## src/rtl/alu_issue_ctrl.sv

```systemverilog
// alu_issue_ctrl: accepts one decoded RV32I arithmetic/logic instruction at a time.
// It decodes the instruction to a 4-bit ALU control code and drives registered
// operands to an external combinational ALU for one cycle.
// It then returns the captured result, or an illegal flag, on a response channel.
module alu_issue_ctrl (
    input  logic        clk,
    input  logic        reset,
    input  logic        reqValid,
    output logic        reqReady,
    input  logic [6:0]  reqOpcode,
    input  logic [2:0]  reqFunct3,
    input  logic [6:0]  reqFunct7,
    input  logic [31:0] reqRs1Val,
    input  logic [31:0] reqRs2Val,
    input  logic [31:0] reqImm,
    output logic [3:0]  aluCtrl,
    output logic [31:0] aluOp1,
    output logic [31:0] aluOp2,
    input  logic [31:0] aluResult,
    output logic        rspValid,
    input  logic        rspReady,
    output logic [31:0] rspData,
    output logic        rspIllegal
);

    localparam logic [6:0] OPC_R = 7'b0110011;
    localparam logic [6:0] OPC_I = 7'b0010011;

    localparam logic [6:0] F7_BASE = 7'b0000000;
    localparam logic [6:0] F7_ALT  = 7'b0100000;

    localparam logic [3:0] CTRL_AND = 4'b0000;
    localparam logic [3:0] CTRL_OR  = 4'b0001;
    localparam logic [3:0] CTRL_ADD = 4'b0010;
    localparam logic [3:0] CTRL_SUB = 4'b0110;
    localparam logic [3:0] CTRL_SLT = 4'b0111;

    typedef enum logic [1:0] {
        IDLE = 2'd0,
        EXEC = 2'd1,
        RESP = 2'd2
    } state_t;

    state_t      state;
    logic        dec_legal;
    logic [3:0]  dec_ctrl;
    logic [31:0] dec_op2;

    // Decode the incoming request into legality, ALU control code and second operand.
    always_comb begin
        dec_legal = 1'b0;
        dec_ctrl  = CTRL_ADD;
        dec_op2   = reqRs2Val;
        case (reqOpcode)
            OPC_R: begin
                dec_op2 = reqRs2Val;
                case (reqFunct3)
                    3'b000: begin
                        if (reqFunct7 == F7_BASE) begin
                            dec_legal = 1'b1;
                            dec_ctrl  = CTRL_ADD;
                        end else if (reqFunct7 == F7_ALT) begin
                            dec_legal = 1'b1;
                            dec_ctrl  = CTRL_SUB;
                        end
                    end
                    3'b111: begin
                        dec_legal = (reqFunct7 == F7_BASE);
                        dec_ctrl  = CTRL_AND;
                    end
                    3'b110: begin
                        dec_legal = (reqFunct7 == F7_BASE);
                        dec_ctrl  = CTRL_OR;
                    end
                    3'b010: begin
                        dec_legal = (reqFunct7 == F7_BASE);
                        dec_ctrl  = CTRL_SLT;
                    end
                    default: dec_legal = 1'b0;
                endcase
            end
            OPC_I: begin
                dec_op2 = reqImm;
                case (reqFunct3)
                    3'b000: begin
                        dec_legal = 1'b1;
                        dec_ctrl  = CTRL_ADD;
                    end
                    3'b111: begin
                        dec_legal = 1'b1;
                        dec_ctrl  = CTRL_AND;
                    end
                    3'b110: begin
                        dec_legal = 1'b1;
                        dec_ctrl  = CTRL_OR;
                    end
                    3'b010: begin
                        dec_legal = 1'b1;
                        dec_ctrl  = CTRL_SLT;
                    end
                    default: dec_legal = 1'b0;
                endcase
            end
            default: dec_legal = 1'b0;
        endcase
    end

    // Issue FSM: the ALU registers are only loaded on a legal accept.
    // The response registers are only loaded on leaving IDLE or EXEC,
    // so both hold steady everywhere else.
    always_ff @(posedge clk or posedge reset) begin
        if (reset) begin
            state      <= IDLE;
            aluCtrl    <= CTRL_ADD;
            aluOp1     <= 32'd0;
            aluOp2     <= 32'd0;
            rspData    <= 32'd0;
            rspIllegal <= 1'b0;
        end else begin
            case (state)
                IDLE: begin
                    if (reqValid) begin
                        if (dec_legal) begin
                            aluCtrl <= dec_ctrl;
                            aluOp1  <= reqRs1Val;
                            aluOp2  <= dec_op2;
                            state   <= EXEC;
                        end else begin
                            rspData    <= 32'd0;
                            rspIllegal <= 1'b1;
                            state      <= RESP;
                        end
                    end
                end
                EXEC: begin
                    rspData    <= aluResult;
                    rspIllegal <= 1'b0;
                    state      <= RESP;
                end
                RESP: begin
                    if (rspReady) begin
                        state <= IDLE;
                    end
                end
                default: state <= IDLE;
            endcase
        end
    end

    assign reqReady = (state == IDLE);
    assign rspValid = (state == RESP);

endmodule

```

## config.mk

```make
export PLATFORM = asap7
export DESIGN_NAME = alu_issue_ctrl
export DESIGN_NICKNAME = d
export VERILOG_FILES = /design/src/rtl/alu_issue_ctrl.sv
export SDC_FILE = /design/constraint.sdc
export NUM_CORES = 1
export LEC_CHECK = 0
export BUFFER_PORTS_ARGS = -buffer_cell BUFx2_ASAP7_75t_R
export CORE_ASPECT_RATIO = 1.5
export CORE_MARGIN = 1
export CORE_UTILIZATION = 49
export CORNER = BC
export CTS_BUF_LIST = BUFx16f_ASAP7_75t_R
export DETAILED_ROUTE_END_ITERATION = 8
export PLACE_DENSITY = 0.82
export SYNTH_ARGS = -nofsm -noshare
export SYNTH_HDL_FRONTEND = slang
export SYNTH_SLANG_ARGS = --single-unit
```

## constraint.sdc

```tcl
# times in ps, capacitances in fF
create_clock -name clk -period 520 [get_ports clk]
set_clock_uncertainty 5 [all_clocks]
set_input_delay 156 -clock clk [delete_from_list [all_inputs] [get_ports clk]]
set_output_delay 156 -clock clk [all_outputs]
set_load 2 [all_outputs]
```

## asap7_excerpts/config.mk

```make
# Some lines of asap7/config.mk
# A value set with ?= is a default, which the design's own settings replace.
export DONT_USE_CELLS          = *x1p*_ASAP7* *xp*_ASAP7*
export DONT_USE_CELLS          += SDF* ICG*
export IO_PLACER_H             ?= M4
export IO_PLACER_V             ?= M5
export MIN_ROUTING_LAYER       ?= M2
export MIN_CLK_ROUTING_LAYER   ?= M4
export MAX_ROUTING_LAYER       ?= M7
```

## asap7_excerpts/tech.lef

```lef
# Some lines of asap7/lef/asap7_tech_1x_201209.lef
LAYER M1
  TYPE ROUTING ;
  DIRECTION VERTICAL ;
  PITCH 0.036 ;
  WIDTH 0.018 ;
END M1
LAYER M2
  TYPE ROUTING ;
  DIRECTION HORIZONTAL ;
  WIDTH 0.018 ;
  PITCH 0.045 0.036 ;
END M2
LAYER M3
  TYPE ROUTING ;
  DIRECTION VERTICAL ;
  PITCH 0.036 ;
  WIDTH 0.018 ;
END M3
LAYER M4
  TYPE ROUTING ;
  DIRECTION HORIZONTAL ;
  PITCH 0.048 ;
  WIDTH 0.024 ;
END M4
LAYER M5
  TYPE ROUTING ;
  DIRECTION VERTICAL ;
  PITCH 0.048 ;
  WIDTH 0.024 ;
END M5
LAYER M6
  TYPE ROUTING ;
  DIRECTION HORIZONTAL ;
  PITCH 0.064 ;
  WIDTH 0.032 ;
END M6
LAYER M7
  TYPE ROUTING ;
  DIRECTION VERTICAL ;
  PITCH 0.064 ;
  WIDTH 0.032 ;
  TYPE ROUTING ;
  DIRECTION VERTICAL ;
END M7
# Some lines of asap7/lef/asap7sc7p5t_28_R_1x_220121a.lef
SITE asap7sc7p5t
  CLASS CORE ;
  SIZE 0.054 BY 0.270 ;
END asap7sc7p5t
```

## asap7_excerpts/setRC.tcl

```tcl
# Some lines of asap7/setRC.tcl
# kohm/um and fF/um, for estimates until the routed wires are extracted.
set_layer_rc -layer M2 -resistance 4.62311E-02 -capacitance 1.84542E-01
set_layer_rc -layer M3 -resistance 3.63251E-02 -capacitance 1.53955E-01
set_layer_rc -layer M4 -resistance 2.03083E-02 -capacitance 1.89434E-01
set_layer_rc -layer M5 -resistance 1.93005E-02 -capacitance 1.71593E-01
set_layer_rc -layer M6 -resistance 1.18619E-02 -capacitance 1.76146E-01
set_layer_rc -layer M7 -resistance 1.25311E-02 -capacitance 1.47030E-01
set_wire_rc -signal -resistance 3.23151E-02 -capacitance 1.73323E-01
set_wire_rc -clock -resistance 5.13971E-02 -capacitance 1.44549E-01
```

## asap7_excerpts/cells.lib

```liberty
/* Excerpt of the cell library that the flow read, with its values unchanged. It holds, for a
   selection of cell families, the type with the most total area after synthesis of the first run.
   It also covers part of the worst setup path after layout of the first run. Delay tables are given
   for some arcs of that path, cut to the rows and columns near its slews and loads. Where several
   tables fit an arc's edges, the slowest sets its delay; tables that set no delay on this path are
   left out. The other tables are samples, cut to their first index points. All files have the units
   and conditions of the first. Everything else is left out. */
/* asap7/lib/NLDM/asap7sc7p5t_INVBUF_RVT_FF_nldm_220122.lib.gz */
library (asap7sc7p5t_INVBUF_RVT_FF_nldm_211120) {
  delay_model : table_lookup;
  capacitive_load_unit (1,ff);
  leakage_power_unit : "1pW";
  time_unit : "1ps";
  voltage_unit : "1V";
  input_threshold_pct_fall : 50;
  input_threshold_pct_rise : 50;
  nom_temperature : 0;
  nom_voltage : 0.77;
  output_threshold_pct_fall : 50;
  output_threshold_pct_rise : 50;
  slew_lower_threshold_pct_fall : 10;
  slew_lower_threshold_pct_rise : 10;
  slew_upper_threshold_pct_fall : 90;
  slew_upper_threshold_pct_rise : 90;
  operating_conditions (PVT_0P77V_0C) {
    process : 1;
    temperature : 0;
    voltage : 0.77;
  }
  lu_table_template (delay_template_7x7_x1) {
    variable_1 : input_net_transition;
    variable_2 : total_output_net_capacitance;
  }
  cell (BUFx2_ASAP7_75t_R) {
    area : 0.0729;
    pin (Y) {
      direction : output;
      function : "A";
      timing () {
        related_pin : "A";
        timing_sense : positive_unate;
        timing_type : combinational;
        cell_fall (delay_template_7x7_x1) {
          index_1 ("5, 10");
          index_2 ("1.44, 2.88");
          values ( \
            "13.3951, 15.6055", \
            "15.033, 17.2451" \
          );
        }
      }
    }
    pin (A) {
      direction : input;
      capacitance : 0.577042;
    }
  }
  cell (BUFx6f_ASAP7_75t_R) {
    area : 0.1458;
    pin (Y) {
      direction : output;
      function : "A";
      timing () {
        related_pin : "A";
        timing_sense : positive_unate;
        timing_type : combinational;
        cell_fall (delay_template_7x7_x1) {
          index_1 ("40, 80, 160");
          index_2 ("23.04, 46.08, 92.16");
          values ( \
            "30.38, 39.6808, 57.9089", \
            "37.1106, 46.4456, 64.7215", \
            "46.4533, 55.8543, 74.0139" \
          );
        }
      }
    }
    pin (A) {
      direction : input;
      capacitance : 1.33316;
    }
  }
  cell (INVx1_ASAP7_75t_R) {
    area : 0.04374;
    leakage_power () {
      value : 32.6162;
    }
    pin (Y) {
      direction : output;
      function : "!A";
    }
    pin (A) {
      direction : input;
      capacitance : 0.683716;
    }
  }
}
/* asap7/lib/NLDM/asap7sc7p5t_OA_RVT_FF_nldm_211120.lib.gz */
library (asap7sc7p5t_OA_RVT_FF_nldm_211120) {
  lu_table_template (delay_template_7x7_x1) {
    variable_1 : input_net_transition;
    variable_2 : total_output_net_capacitance;
  }
  cell (OA21x2_ASAP7_75t_R) {
    area : 0.10206;
    leakage_power () {
      value : 118.393;
    }
    pin (Y) {
      direction : output;
      function : "(A1 * B) + (A2 * B)";
      timing () {
        related_pin : "B";
        timing_sense : positive_unate;
        timing_type : combinational;
        when : "(A1 * !A2)";
        cell_rise (delay_template_7x7_x1) {
          index_1 ("20, 40");
          index_2 ("1.44, 2.88, 5.76");
          values ( \
            "18.9316, 21.4773, 25.8598", \
            "21.713, 24.3251, 28.7729" \
          );
        }
      }
    }
    pin (A1) {
      direction : input;
      capacitance : 0.618357;
    }
    pin (A2) {
      direction : input;
      capacitance : 0.64849;
    }
    pin (B) {
      direction : input;
      capacitance : 0.636321;
    }
  }
}
/* asap7/lib/NLDM/asap7sc7p5t_SIMPLE_RVT_FF_nldm_211120.lib.gz */
library (asap7sc7p5t_SIMPLE_RVT_FF_nldm_250407) {
  lu_table_template (delay_template_7x7) {
    variable_1 : input_net_transition;
    variable_2 : total_output_net_capacitance;
  }
  cell (NAND2x1_ASAP7_75t_R) {
    area : 0.08748;
    pin (Y) {
      direction : output;
      function : "(!A) + (!B)";
      timing () {
        related_pin : "B";
        timing_sense : negative_unate;
        timing_type : combinational;
        cell_rise (delay_template_7x7) {
          index_1 ("80, 160, 320");
          index_2 ("0.72, 1.44, 2.88");
          values ( \
            "18.2496, 23.0692, 30.6842", \
            "25.8527, 32.0535, 42.1948", \
            "38.1517, 46.3585, 59.5284" \
          );
        }
      }
    }
    pin (A) {
      direction : input;
      capacitance : 1.07898;
    }
    pin (B) {
      direction : input;
      capacitance : 1.08055;
    }
  }
  cell (OR2x2_ASAP7_75t_R) {
    area : 0.08748;
    pin (Y) {
      direction : output;
      function : "(A) + (B)";
      timing () {
        related_pin : "B";
        timing_sense : positive_unate;
        timing_type : combinational;
        cell_fall (delay_template_7x7) {
          index_1 ("5, 10, 20");
          index_2 ("1.44, 2.88, 5.76");
          values ( \
            "16.225, 18.6723, 22.7741", \
            "17.7157, 20.1673, 24.2669", \
            "20.7449, 23.1828, 27.2918" \
          );
        }
      }
    }
    pin (A) {
      direction : input;
      capacitance : 0.574119;
    }
    pin (B) {
      direction : input;
      capacitance : 0.572042;
    }
  }
  cell (OR4x1_ASAP7_75t_R) {
    area : 0.10206;
    pin (Y) {
      direction : output;
      function : "(A) + (B) + (C) + (D)";
      timing () {
        related_pin : "C";
        timing_sense : positive_unate;
        timing_type : combinational;
        cell_fall (delay_template_7x7) {
          index_1 ("5, 10, 20");
          index_2 ("1.44, 2.88, 5.76");
          values ( \
            "27.8934, 32.5978, 40.5182", \
            "28.7735, 33.4832, 41.4054", \
            "30.5369, 35.2469, 43.1719" \
          );
        }
      }
    }
    pin (A) {
      direction : input;
      capacitance : 0.65693;
    }
    pin (B) {
      direction : input;
      capacitance : 0.613645;
    }
    pin (C) {
      direction : input;
      capacitance : 0.612334;
    }
    pin (D) {
      direction : input;
      capacitance : 0.630443;
    }
  }
}
/* asap7/lib/NLDM/asap7sc7p5t_SEQ_RVT_FF_nldm_220123.lib */
library (asap7sc7p5t_SEQ_RVT_FF_nldm_220123) {
  power_lut_template (passive_power_template_7x1) {
    variable_1 : input_transition_time;
  }
  cell (DFFASRHQNx1_ASAP7_75t_R) {
    area : 0.37908;
    leakage_power () {
      value : 190.671;
    }
    pin (QN) {
      direction : output;
      function : "IQN";
    }
    pin (CLK) {
      direction : input;
      capacitance : 0.503152;
      internal_power () {
        when : "(!D * !RESETN * !SETN * !QN)";
        rise_power (passive_power_template_7x1) {
          index_1 ("5, 10");
          values ( \
            "0.3345, 0.32966" \
          );
        }
      }
    }
    pin (D) {
      direction : input;
      capacitance : 0.623429;
    }
    pin (RESETN) {
      direction : input;
      capacitance : 0.802909;
    }
    pin (SETN) {
      direction : input;
      capacitance : 1.16446;
    }
    ff (IQN,IQNN) {
      clear : "!SETN";
      clocked_on : "CLK";
      next_state : "!D";
      preset : "!RESETN";
    }
  }
}
```

Cells and area after synthesis of the first run, for the excerpt's cell types

Instances and area:

| cell type        | number | total area (um^2) |
|---|---|---|
| DFFASRHQNx1      | 102    | 38.666 |
| OA21x2           | 64     | 6.532 |
| INVx1            | 105    | 4.593 |
| NAND2x1          | 35     | 3.062 |
| OR2x2            | 34     | 2.974 |
| BUFx2            | 24     | 1.750 |
| BUFx6f           | 2      | 0.292 |
| OR4x1            | 2      | 0.204 |
| other types (16) | 168    | 16.096 |
| total            | 536    | 74.168 |

Worst setup path after layout of the first run, arc by arc

Loads are pin plus wire capacitance. Wire resistance can move a delay away from a plain table lookup.

Kind: input to register
Arrival at the input port: 156.0 ps

Arcs:

| cell type | pins   | edges        | wire delay to the input (ps) | input transition (ps) | fanout | load (fF) | cell delay (ps) |
|---|---|---|---|---|---|---|---|
| BUFx2     | A -> Y | fall -> fall | 0.0                          | 0.1                   | 1      | 0.88      | 10.9 |
| OR2x2     | B -> Y | fall -> fall | 0.1                          | 5.6                   | 3      | 2.49      | 18.1 |
| OR4x1     | C -> Y | fall -> fall | 0.2                          | 10.8                  | 4      | 4.17      | 36.9 |
| OR5x2     | C -> Y | fall -> fall | 0.6                          | 28.4                  | 18     | 14.98     | 62.6 |
| BUFx6f    | A -> Y | fall -> fall | 1.1                          | 54.2                  | 84     | 76.25     | 36.1 |
| NAND2x1   | B -> Y | fall -> rise | 36.5                         | 131.1                 | 1      | 0.90      | 24.5 |
| OA21x2    | B -> Y | rise -> rise | 0.1                          | 27.0                  | 1      | 0.71      | 18.6 |

Arrival: 402.5 ps
Data required time: 538.3 ps
Path slack: 135.8 ps

==> results of run 1 <==
==> flip-flops by register name, indices dropped and copies added (netlist names) <==
signal,cells
state,2
aluOp2,32
aluOp1,32
rspData,32
rspIllegal,1
aluCtrl,3
==> synthesized netlist by cell type, types with 3 or more instances <==
cell / count
AOI21x1: 3
AO32x1: 32
AND2x2: 36
OA21x2: 64
AO21x1: 35
INVx1: 105
OR3x1: 4
NAND2x1: 35
BUFx2: 24
NOR2x1: 39
DFFASRHQNx1: 102
OR2x2: 34
BUFx3: 6
==> metrics by stage <==
stage | power [mW] | hold WS [ps] | instance area [um2] | utilization, % | setup slack [ps]
floorplan | 0.277 | 33.3 | 78.6 | - | 92.5
global placement | 0.315 | 34.9 | 97.6 | 65.8 | 117
detailed placement | 0.315 | 35.4 | 97.6 | 65.8 | 113
CTS | 0.606 | 35.5 | 102 | 68.4 | 150
global route | 0.618 | 36.8 | 102 | 68.4 | 126
finish | 0.602 | 35.4 | 102 | 68.4 | 136
==> layer usage <==
metal	global-route usage (%)	share of wire, %	wire length (um)	vias up
M3	19.9	47	805	438
M4	5.77	15	250	133
M1	-	-	-	2249
M7	0	0	0	-
M5	4.06	7.1	122	0
M6	0	0	0	0
M2	19.6	31	540	2945
==> worst paths after layout <==
path,start,cells after the start,endpoint
worst max-delay path,reqOpcode[3],7,aluOp2[29]
worst min-delay path,rspIllegal,1,rspIllegal
worst min register to register,rspIllegal,1,rspIllegal
max in group asynchronous,reset,3,rspData[11]
worst max register to register,state[1],5,aluOp2[29]
min in group asynchronous,reset,2,aluOp1[27]
==> worst max-delay path: cells and delay by family <==
family | cells | cell delay [ps]
AOI/OAI and AO/OA | 1 | 19
buffers and inverters | 2 | 47
and+or+nand+nor | 4 | 142
==> power groups by stage <==
stage	combinational (mW)	sequential (mW)	clock [mW]
floorplan	0.0571	0.220	0
global placement	0.0909	0.224	0
detailed placement	0.0916	0.224	0
CTS	0.0917	0.219	0.295
global route	0.0962	0.220	0.302
finish	0.0915	0.219	0.291
==> area by class of cell <==
cell class                 instances  area, um2  area share [%]
clock buffer                       9       2.89            2.84
clock inverter                     7       1.06            1.05
inverter                         106       4.68            4.61
multi-input combinational        292       28.0            27.5
sequential                       102       38.7            38.1
tap                              110       3.21            3.16
tie                              103       4.51            4.44
timing repair buffer             253       18.5            18.3
==> cells by family after synthesis <==
family                 Yosys count
buffers and inverters          140
and+or+nand+nor                155
DFF                            102
other                            2
AOI/OAI and AO/OA              137
==> run summary, run 1 <==
Critical Path RT - 538 ps
WL final - 1720 um
Clock Tree Buf Depth - 2
Adder-cell area share of the yosys netlist - 0%
Startpoint Class - input pin
Final Hold Fails - 0
Share of cells above drive strength 1 - 46.9%
Critical path arrival - 402 ps
Clk pwr share - 48.4%
Core Region - 148 um2
Die Footprint - 206 um2
Largest family of logic cells by synthesized area - compound AO/OA/AOI/OAI gates
Worst VDD drop - 2.90 mV
Netlist cell types - 24
Post-synthesis xor/xnor area fraction - 0%
Die Width - 12.0 um
F_max - 2600 MHz
Sequential-to-total area share from yosys stat - 52.1%
Critical Path, Cell by Cell - BUFx2, OR2x2, OR4x1, OR5x2, BUFx6f, NAND2x1, OA21x2
R2r setup slk - 185 ps
Dominant cell type by area after synthesis - DFFASRHQNx1
Initial core utilization - 50.0%
Max-Cap Viols - 0
CP max FO - 84
RSZ-0062 raised after global routing - no
Ant diodes - 0
Rows - 55
Simple-gate portion of the synthesized area - 18.5%
Final TNS setup - 0 ps
Via count - 5765
Crit-path slowest cell - OR5x2
Hold_buf cts - 0
WS Path Type - input pin to flop
Filler cell count - 817
Tightest Pin Transition - 183 ps
Commonest cells after routing, fill and taps aside - BUFx2, INVx1, DFFASRHQNx1, TIEHIx1, OA21x2
Synth top area share - 52.1%
Post-synthesis compound-gate area fraction - 19.2%
Synth Register Bits - 102
Fin crit period - 384 ps
Layout net count - 1016
Largest stage delay on the critical path - 63 ps
First-pass GRT wire length - 2670 um
Clk sinks - 102
Num CTS Buffers - 9
Die H - 17.1 um
Period utilization - 73.9%
Congestion Overflow GR - 0
Netlist Area Pre-Place - 74.2 um2
Pwr/cell area - 5930 nW/um2
Placer Congestion - 0.562
Largest net degree at the start of global routing - 85
Initial DRC Count - 116
Final ANT Viol Nets - 0
Crit end category - flop
HP Class - flop to flop
Leakage - 57.2 nW
Synth area leaders - DFFASRHQNx1, OA21x2, INVx1
Finished Layout Cells - 982
CTS tree - done
Post-synth ARST share - 100%
Final setup violation count - 0
Ys flop type - DFFASRHQNx1
Clock transition at the registers of the reported paths - 10 ps
Tot GR Track Use - 10.0%
Sw Pwr - 177 uW
Clk Latency, worst-skew pair - 38 ps
Syn Area/Cell - 0.138 um2
Combinational share of power - 15.2%
Drc violations - 0
WL/cell - 1.75 um
Vias per cell - 5.87
Final Max Tran Viols - 0
Gate Count Post-Synth - 536
PostCTS Resize Cnt - 0
# Post-CTS Setup Buffers - 0
Vias in the first global route - 5629
Post-DP HPWL - 1340 um
Clock root cell - BUFx16f
Sequential power share - 36.4%
Area growth from synthesis to layout - 36.9%
CTS H-Tree Depth - 3
IO Port Bufs - 250
Slew HR - 42.7%
Net Sw Frac - 29.3%
Internal Pwr Total - 425 uW
Most common cell after layout, fill and taps aside - BUFx2
Yosys warnings - 1
Ports - 252
Pre-antenna DRT Iters - 2
Placed Cells - 966
Status - completed
No activity file was read; power rests on OpenSTA's default activity.
==> inputs of run 2 (changes only) <==
--- a/config.mk
+++ b/config.mk
@@ -8,11 +8,11 @@
 export BUFFER_PORTS_ARGS = -buffer_cell BUFx2_ASAP7_75t_R
 export CORE_ASPECT_RATIO = 1.5
 export CORE_MARGIN = 1
-export CORE_UTILIZATION = 49
+export CORE_UTILIZATION = 45
 export CORNER = BC
 export CTS_BUF_LIST = BUFx16f_ASAP7_75t_R
 export DETAILED_ROUTE_END_ITERATION = 8
-export PLACE_DENSITY = 0.82
+export PLACE_DENSITY = 0.79
 export SYNTH_ARGS = -nofsm -noshare
 export SYNTH_HDL_FRONTEND = slang
 export SYNTH_SLANG_ARGS = --single-unit
==> constraint.sdc (replaced) <==
# times in ps, capacitances in fF
create_clock -name clk -period 310 [get_ports clk]
set_clock_uncertainty 5 [all_clocks]
set_input_delay 93 -clock clk [delete_from_list [all_inputs] [get_ports clk]]
set_output_delay 93 -clock clk [all_outputs]
set_load 2 [all_outputs]
==> run summary, run 2 (synthesis results as in run 1) <==
Status - completed
Share of cells above drive strength 1 - 47.6% (+0.73 points)
Drc violations - 0 (unchanged)
Vias in the first global route - 5794 (+2.9%)
Startpoint Class - input pin
Fin crit period - 266 ps
CTS H-Tree Depth - 3 (unchanged)
Num CTS Buffers - 9 (unchanged)
Top Registers - aluOp1 x32, aluOp2 x32, rspData x32
Die Footprint - 221 um2 (+7.6%)
Layout net count - 1030 (+1.4%)
Rows - 57 (+3.6%)
Ant diodes - 0 (unchanged)
CTS tree - done
WS Path Type - input pin to flop
Tightest Pin Transition - 149 ps (-34.4 ps)
Placed Cells - 984 (+1.9%)
Leakage - 59.1 nW (+3.4%)
Tot GR Track Use - 9.81% (-0.19 points)
Pre-antenna DRT Iters - 4 (+2)
Clock Tree Buf Depth - 2 (unchanged)
Fin util - 64.0% (-4.4 points)
Final TNS setup - 0 ps (unchanged)
IO Port Bufs - 250 (unchanged)
Hold_buf cts - 0 (unchanged)
Final Max Tran Viols - 0 (unchanged)
Power consumption - 1.01 mW (+67%)
Largest stage delay on the critical path - 44 ps (-19 ps)
Final ANT Viol Nets - 0 (unchanged)
# Post-CTS Setup Buffers - 0 (unchanged)
WL final - 1770 um (+3.2%)
Post-DP HPWL - 1410 um (+5.2%)
HP Class - flop to flop
Commonest cells after routing, fill and taps aside - BUFx2, INVx1, DFFASRHQNx1, TIEHIx1, OA21x2
Crit end category - flop
Critical path arrival - 283 ps (-120 ps)
Final setup violation count - 0 (unchanged)
Area growth from synthesis to layout - 38.4%
Slew HR - 53.5% (+11 points)
Critical R2R Launch - state[0]
Via count - 5857 (+1.6%)
Vias per cell - 5.86 (-0.23%)
Largest net degree at the start of global routing - 43 (-49%)
Initial core utilization - 46.2% (-3.8 points)
Die Width - 12.5 um (+3.6%)
WL/cell - 1.77 um (+1.3%)
Clock transition at the registers of the reported paths - 10 ps (about the same)
First-pass GRT wire length - 2820 um (+5.3%)
Initial DRC Count - 141 (+22%)
Congestion Overflow GR - 0 (unchanged)
Critical Path RT - 327 ps (-212 ps)
Worst VDD drop - 7.46 mV (+160%)
Pwr/cell area - 9810 nW/um2 (+65%)
Clk sinks - 102 (unchanged)
Critical hold path startpoint - rspIllegal
CP max FO - 32 (-62%)
Placed inst area - 99.2 um2 (+1.7%)
Core Region - 160 um2 (+8.1%)
Die H - 17.7 um (+3.8%)
Wire length on M2 - 573 um (+6.1%)
F_max - 3760 MHz
WL M4 - 213 um (-15%)
Placer Congestion - 0.533 (-5.2%)
Finished Layout Cells - 1000 (+1.8%)
Most common cell after layout, fill and taps aside - BUFx2
Final Hold Fails - 0 (unchanged)
Filler cell count - 920 (+13%)
Max-Cap Viols - 0 (unchanged)
DR WL M3 - 880 um (+9.3%)
Clk Latency, worst-skew pair - 38 ps (about the same)
RSZ-0062 raised after global routing - no
Fin area - 103 um2 (+1.1%)
Clock root cell - BUFx16f
Critical Path, Cell by Cell - BUFx2, OR4x1, OA31x2, OR5x2, BUFx6f, NAND2x1, OA21x2
Ports - 252 (unchanged)
Crit-path slowest cell - OR5x2
PostCTS Resize Cnt - 0 (unchanged)
Max Used Layer - M5
CP Launch Point - reqFunct7[4]
Period utilization - 85.8%
## run 2: layer usage
layer,global-route usage (%),up-vias
M1,-,2277
M2,20.2,3025
M3,20.0,433
M4,4.08,122
M5,3.90,0
M6,0,0
M7,0,-
## run 2: path summary, 6_finish.rpt
kind                            cells past startpoint  slack, ps          end
worst max-delay path                                7         44   aluOp2[28]
worst min-delay path                                1         36   rspIllegal
worst max register to register                      4         69  rspData[27]
worst min register to register                      1         36   rspIllegal
max in group asynchronous                           3        158   rspData[8]
min in group asynchronous                           2         71    aluOp1[5]
## run 2: layout make-up
cell class	instances	area (um2)	share of cell area [%]
flip-flops and latches	102	38.7	37.7
multi-input cells	292	28.0	27.2
repair buffers	267	20.1	19.5
inverters	106	4.68	4.56
tie cells	103	4.51	4.39
well taps	114	3.32	3.24
clock buffers	9	2.89	2.81
clock inverters	7	0.583	0.568
## run 2: per-stage QoR
stage	hold slack, ps	worst slack, ps
global placement	34.7	14.9
finish	36.4	44.0
CTS	36.2	45.0
detailed placement	36.0	12.0
floorplan	33.3	42.2
global route	37.5	38.1
## run 2: critical path, delay by kind of cell
kind | cells | cell delay (ps)
simple gates | 3 | 98
compound gates | 2 | 38
buf+inv | 2 | 32
## run 2: power by group
group / switching, mW / internal, mW
clock: 0.203 / 0.277
sequential: 0.00931 / 0.353
combinational: 0.0789 / 0.0851
